**src/rtl/target_queue.sv**
```systemverilog
// target_queue: FIFO of pending on-screen targets (shape, x, y, target time).
// Entries are pushed by the SPI packet decoder at the tail. The head entry is
// removed either by a hit command (pop_req) or automatically once its target
// time lies MISS_WINDOW or more ticks in the past (wrap-aware, signed age).
// Renderers read entries oldest-first through a combinational indexed port.
//
// Optional feature, enabled by defining TARGET_QUEUE_DROP_OLDEST_EN:
//   push_ready is tied high and a push into a full queue overwrites the
//   oldest entry instead of being refused. overflow is still flagged.
module target_queue #(
   parameter int DATA_W      = 32,
   parameter int DEPTH       = 8,
   parameter int IDX_W       = $clog2(DEPTH),
   parameter int TIME_LSB    = 3,
   parameter int TIME_W      = 8,
   parameter int MISS_WINDOW = 8
) (
   input  logic              pxl_clk,
   input  logic              reset_b,
   input  logic [TIME_W-1:0] cur_time,
   input  logic              push_valid,
   input  logic [DATA_W-1:0] push_data,
   output logic              push_ready,
   input  logic              pop_req,
   input  logic [IDX_W-1:0]  rd_idx,
   output logic [DATA_W-1:0] rd_data,
   output logic              rd_valid,
   output logic [IDX_W:0]    count,
   output logic              empty,
   output logic              full,
   output logic              overflow,
   output logic              hit_pulse,
   output logic              miss_pulse
);

   localparam logic [IDX_W:0]    DEPTH_CNT = (IDX_W+1)'(DEPTH);
   localparam logic [TIME_W-1:0] MISS_W    = TIME_W'(MISS_WINDOW);

   // Storage (not reset) and control state
   logic [DATA_W-1:0] mem [DEPTH];

   logic [IDX_W-1:0] head_q,     head_d;
   logic [IDX_W-1:0] tail_q,     tail_d;
   logic [IDX_W:0]   count_q,    count_d;
   logic             overflow_q, overflow_d;
   logic             hit_q,      hit_d;
   logic             miss_q,     miss_d;

   // Decoded status and per-cycle events
   logic              full_w;
   logic              empty_w;
   logic [TIME_W-1:0] head_time;
   logic [TIME_W-1:0] age;
   logic              expired;
   logic              remove;
   logic              push_fire;
   logic              overwrite;
   logic [IDX_W-1:0]  rd_addr;

   assign full_w  = (count_q == DEPTH_CNT);
   assign empty_w = (count_q == '0);

   // Age of the head entry, taken mod 2^TIME_W and read as a signed value so
   // that a wrapped cur_time still yields a small positive age.
   assign head_time = mem[head_q][TIME_LSB +: TIME_W];
   assign age       = cur_time - head_time;
   assign expired   = !empty_w && !age[TIME_W-1] && (age >= MISS_W);

   assign remove = !empty_w && (pop_req || expired);

`ifdef TARGET_QUEUE_DROP_OLDEST_EN
   assign push_ready = 1'b1;
   assign overwrite  = push_valid && full_w;
`else
   assign push_ready = !full_w;
   assign overwrite  = 1'b0;
`endif

   assign push_fire = push_valid && push_ready;

   // Next-state decode for pointers, count, sticky overflow and event pulses
   always_comb begin
      head_d     = head_q;
      tail_d     = tail_q;
      count_d    = count_q;
      overflow_d = overflow_q;
      hit_d      = 1'b0;
      miss_d     = 1'b0;

      if (push_valid && full_w) begin
         overflow_d = 1'b1;
      end

      if (push_fire) begin
         tail_d = tail_q + IDX_W'(1);
      end

      if (remove) begin
         head_d = head_q + IDX_W'(1);
         hit_d  = pop_req;
         miss_d = !pop_req;
      end

      if (overwrite) begin
         // Full-queue push drops the oldest surviving entry: with a removal
         // in the same cycle the head moves past two entries, so the net
         // count falls by one; without one the head steps once and count
         // stays at DEPTH. The dropped entry never produces a miss pulse.
         if (remove) begin
            head_d  = head_q + IDX_W'(2);
            count_d = count_q - (IDX_W+1)'(1);
         end else begin
            head_d  = head_q + IDX_W'(1);
         end
      end else begin
         unique case ({push_fire, remove})
            2'b10:   count_d = count_q + (IDX_W+1)'(1);
            2'b01:   count_d = count_q - (IDX_W+1)'(1);
            default: count_d = count_q;
         endcase
      end
   end

   // Control state registers with synchronous active-low reset
   always_ff @(posedge pxl_clk) begin
      if (!reset_b) begin
         head_q     <= '0;
         tail_q     <= '0;
         count_q    <= '0;
         overflow_q <= 1'b0;
         hit_q      <= 1'b0;
         miss_q     <= 1'b0;
      end else begin
         head_q     <= head_d;
         tail_q     <= tail_d;
         count_q    <= count_d;
         overflow_q <= overflow_d;
         hit_q      <= hit_d;
         miss_q     <= miss_d;
      end
   end

   // Entry storage: write accepted pushes at the tail; reset-cycle pushes dropped
   always_ff @(posedge pxl_clk) begin
      if (reset_b && push_fire) begin
         mem[tail_q] <= push_data;
      end
   end

   // Oldest-first combinational read port
   assign rd_addr  = head_q + rd_idx;
   assign rd_data  = mem[rd_addr];
   assign rd_valid = ({1'b0, rd_idx} < count_q);

   assign count      = count_q;
   assign empty      = empty_w;
   assign full       = full_w;
   assign overflow   = overflow_q;
   assign hit_pulse  = hit_q;
   assign miss_pulse = miss_q;

endmodule

```
**config.mk**
```make
export PLATFORM = ihp-sg13g2
export DESIGN_NAME = target_queue
export DESIGN_NICKNAME = d
export VERILOG_FILES = /design/src/rtl/target_queue.sv
export SDC_FILE = /design/constraint.sdc
export NUM_CORES = 1
export LEC_CHECK = 0
export ABC_CLOCK_PERIOD_IN_PS = 2000
export BUFFER_PORTS_ARGS = -buffer_cell sg13g2_buf_2
export CAP_MARGIN = 0
export CORE_MARGIN = 20
export CORE_UTILIZATION = 45
export DETAILED_ROUTE_END_ITERATION = 16
export GPL_TIMING_DRIVEN = 1
export HOLD_SLACK_MARGIN = 0.08
export PLACE_DENSITY = 0.63
export SYNTH_ARGS = -nofsm -noshare
export SYNTH_HDL_FRONTEND = slang
export SYNTH_SLANG_ARGS = --single-unit
```
**constraint.sdc**
```tcl
create_clock -name pxl_clk -period 2 [get_ports pxl_clk]
set_input_delay 0.3 -clock pxl_clk [delete_from_list [all_inputs] [get_ports pxl_clk]]
set_output_delay 0.3 -clock pxl_clk [all_outputs]
set_load 0.05 [all_outputs]
```
==> summary.md <==
| Metric | Value |
|---|---|
| Clk sinks | 272 |
| Critical Path End Type | flop |
| WL/cell | 31.0 µm |
| Global Route Usage Sum | 0.0758 |
| Iteration-0 DRC Markers | 316 |
| Die W | roughly 270 µm |
| Post-synthesis cell count | 910 |
| #FFs+latches synth | 272 |
| Most frequent cell after synthesis | mux2_1 |
| Dpl ws | -0.171 ns |
| Slew @ Worst Pin | 0.312 ns |
| Minimum clock period | about 2.2 ns |
| Vias | around 8100 |
| Worst Path Buf+Inv | 3 |
| Worst-Skew Late Latency | 0.31 ns |
| Worst Path Max Fanout | 7 |
| Fmax | 0.458 GHz |
| Leak pwr | 1620 nW |
| Vias per cell | 5.83 |
| Starting density of the core | 0.462 |
| Max stage delay on crit path | about 0.25 ns |
| Clock H-tree levels | 3 |
| Fraction of layout cells with a size suffix above 1 | 0.161 |
| Final Setup Violations | 10 |
| Pin count of the biggest net entering global routing | 9 |
| Worst setup SP type | flop |
| Mapped Area | 0.0243 mm² |
| CP Cell Sequence | mux4_1 > mux2_2 > xnor2_1 > nor3_2 > a221oi_1 > buf_2 > buf_2 > and3_1 > or3_2 > nand4_1 > buf_8 > mux2_1 > mux2_1 |
| Setup ws final | -0.182 ns |
| MaxCap Viol Count | 0 |
| Number of global-route vias before repair | just over 9000 |
| Sequential area share after synthesis | 0.548 |
| Slowest cell on crit path | mux4_1 |
| Initial antenna violation count | 0 |
| Fin crit share | 1.09 |
| Ys flop type | dfrbpq_1 |
| # IOs | 90 |
| Hold Path Origin | pop_req |
| Max-slew violation count | 0 |
| Ant. Diodes | 0 |
| Clk buf depth | 3 |
| Cell area power density | between 600 and 700 mW/mm² |
| Final wirelength | roughly 43000 µm |
| Root Buffer | buf_8 |
| Post-synth top area share | 0.548 |
| Status | finished, violations left |
| CTS tree | done |
| Detail Route Antenna Nets | 0 |
| Slew HR | 0.876 |
| Fin. Hold Viols | 0 |
| Peak VDD IR | 0.00559 V |
| Tap cells | 0 |
| GRT overflow | 0 |
| Syn_area_per_cell | 26.7 µm² |
| Total die area | 0.0742 mm² |
| Max-fanout violation count | 0 |
| CP delay by family, top | multiplexers |
| Port bufs | 89 |
| Die H | 272 µm |
| Layout area overhead | 25.3% |
| # rows | 60 |
| Synth area leader | dfrbpq_1 |
| Yosys cell types | 37 |
| Arr. time, crit path | 2.38 ns |
| Post-synth top cells | mux2_1, dfrbpq_1, buf_1, mux4_1, nor2_1 |
| First-pass GRT wire length | about 65000 µm |
| HPWL after detailed placement | roughly 32000 µm |
| Nets | 1432 |
| Router iterations before antenna repair | 4 |
| Failing checks | negative setup slack |
| Clk pin slew, worst setup/hold paths | about 0.03 ns |
| Cells taking the most area after synthesis | dfrbpq_1, mux2_1, mux4_1, buf_1, xnor2_1 |
| Final worst clock skew | 0.0149 ns |
| Gpl congestion | 0.496 |
| Hold Crit Class | input pin to flop |
| CTS buffer count | between 40 and 50 |
| Tot Pwr | 18.5 mW |
| RSZ-0062 raised after global routing | yes |
| CP required | between 2 and 2.5 ns |
| WS Path Type | flop to flop |
| DRC Markers | 0 |
| Warnings from Yosys | 1 |
| CORE AREA | between 0.05 and 0.06 mm² |
==> layout make-up <==
cell class	instances	area [µm²]
Fill cell	2573	22100
Sequential cell	272	13300
Multi-Input combinational cell	528	10100
Timing Repair Buffer	254	2990
Clock buffer	49	2030
Tie cell	272	1970
Inverter	14	81.6
==> per-layer routing <==
layer   global-route usage  routed length, µm  vias up
Metal1                   -                  -     4350
Metal2               0.179              22800     3701
Metal3               0.129              20000       45
Metal4           0.0000583                250        0
Metal5                   0                  0        -
==> registers in the layout, summed over array words and instances (netlist names), named ones only <==
signal / count
hit_pulse: 1
mem: 256
tail_q: 3
head_q: 3
miss_pulse: 1
count: 4
overflow: 1
==> power breakdown <==
group	switching [mW]	internal (mW)	total [mW]
clock	1.64	3.22	4.86
sequential	0.353	8.57	8.93
combinational	1.98	2.78	4.75
==> stage by stage <==
step / hold WS, ns / cell area [µm²] / TNS, ns / util / cells
after floorplan: 0.299 / 26300 / -0.0332 / - / 1181
after global placement: 0.272 / 27700 / -0.961 / 0.527 / 1322
after detailed placement: 0.276 / 27700 / -1.16 / 0.527 / 1322
after CTS: 0.137 / 30000 / -1.18 / 0.570 / 1380
after global routing: 0.131 / 30500 / -3.35 / 0.579 / 1389
final: 0.159 / 30500 / -1.37 / 0.579 / 1389
==> placed cells by master, fill, tap and decap left out, drive strengths merged, types with 4 or more instances in the layout <==
cell and n:
or2 5, nand2b 7, nor4 9, nor2 21
tiehi 272, mux2 301, a21oi 10, dfrbpq 272
nor2b 5, and2 8, xnor2 11, mux4 79
nand3 6, buf 303, inv 14, nand4 4
a21o 4, or3 6, nor3 11, nand2 9
nand3b 4, o21ai 10, a221oi 6
==> path summary, 6_finish.rpt <==
kind	end	slack, ns	cells after the start
worst max-delay path	count[1]	-0.18	13
worst max register to register	count[1]	-0.18	13
worst min-delay path	miss_pulse	0.16	2
worst min register to register	overflow	0.28	2
==> kinds of logic (layout without fill, tap and decap cells) <==
kind of cell | count (synthesis) | in the layout | share of synthesized area
and+or+nand+nor | 102 | 102 | 0.0401
AOI/OAI and AO/OA | 32 | 32 | 0.0140
DFF | 272 | 272 | 0.548
xor gates and xnor gates | 14 | 14 | 0.00836
muxes | 380 | 380 | 0.349
other | 1 | 272 | 0.000299
buffers and inverters | 109 | 317 | 0.0400
==> what timing repair did <==
item | CTS | global route
endpoints found under the setup margin | 33 | 43
resized for setup | 26 | 49
pin swaps | 11 | 7
hold buffers | 0 | 0
setup buffers | 9 | 11
gates cloned | 0 | 0
Power figures use the tool's default switching activity.
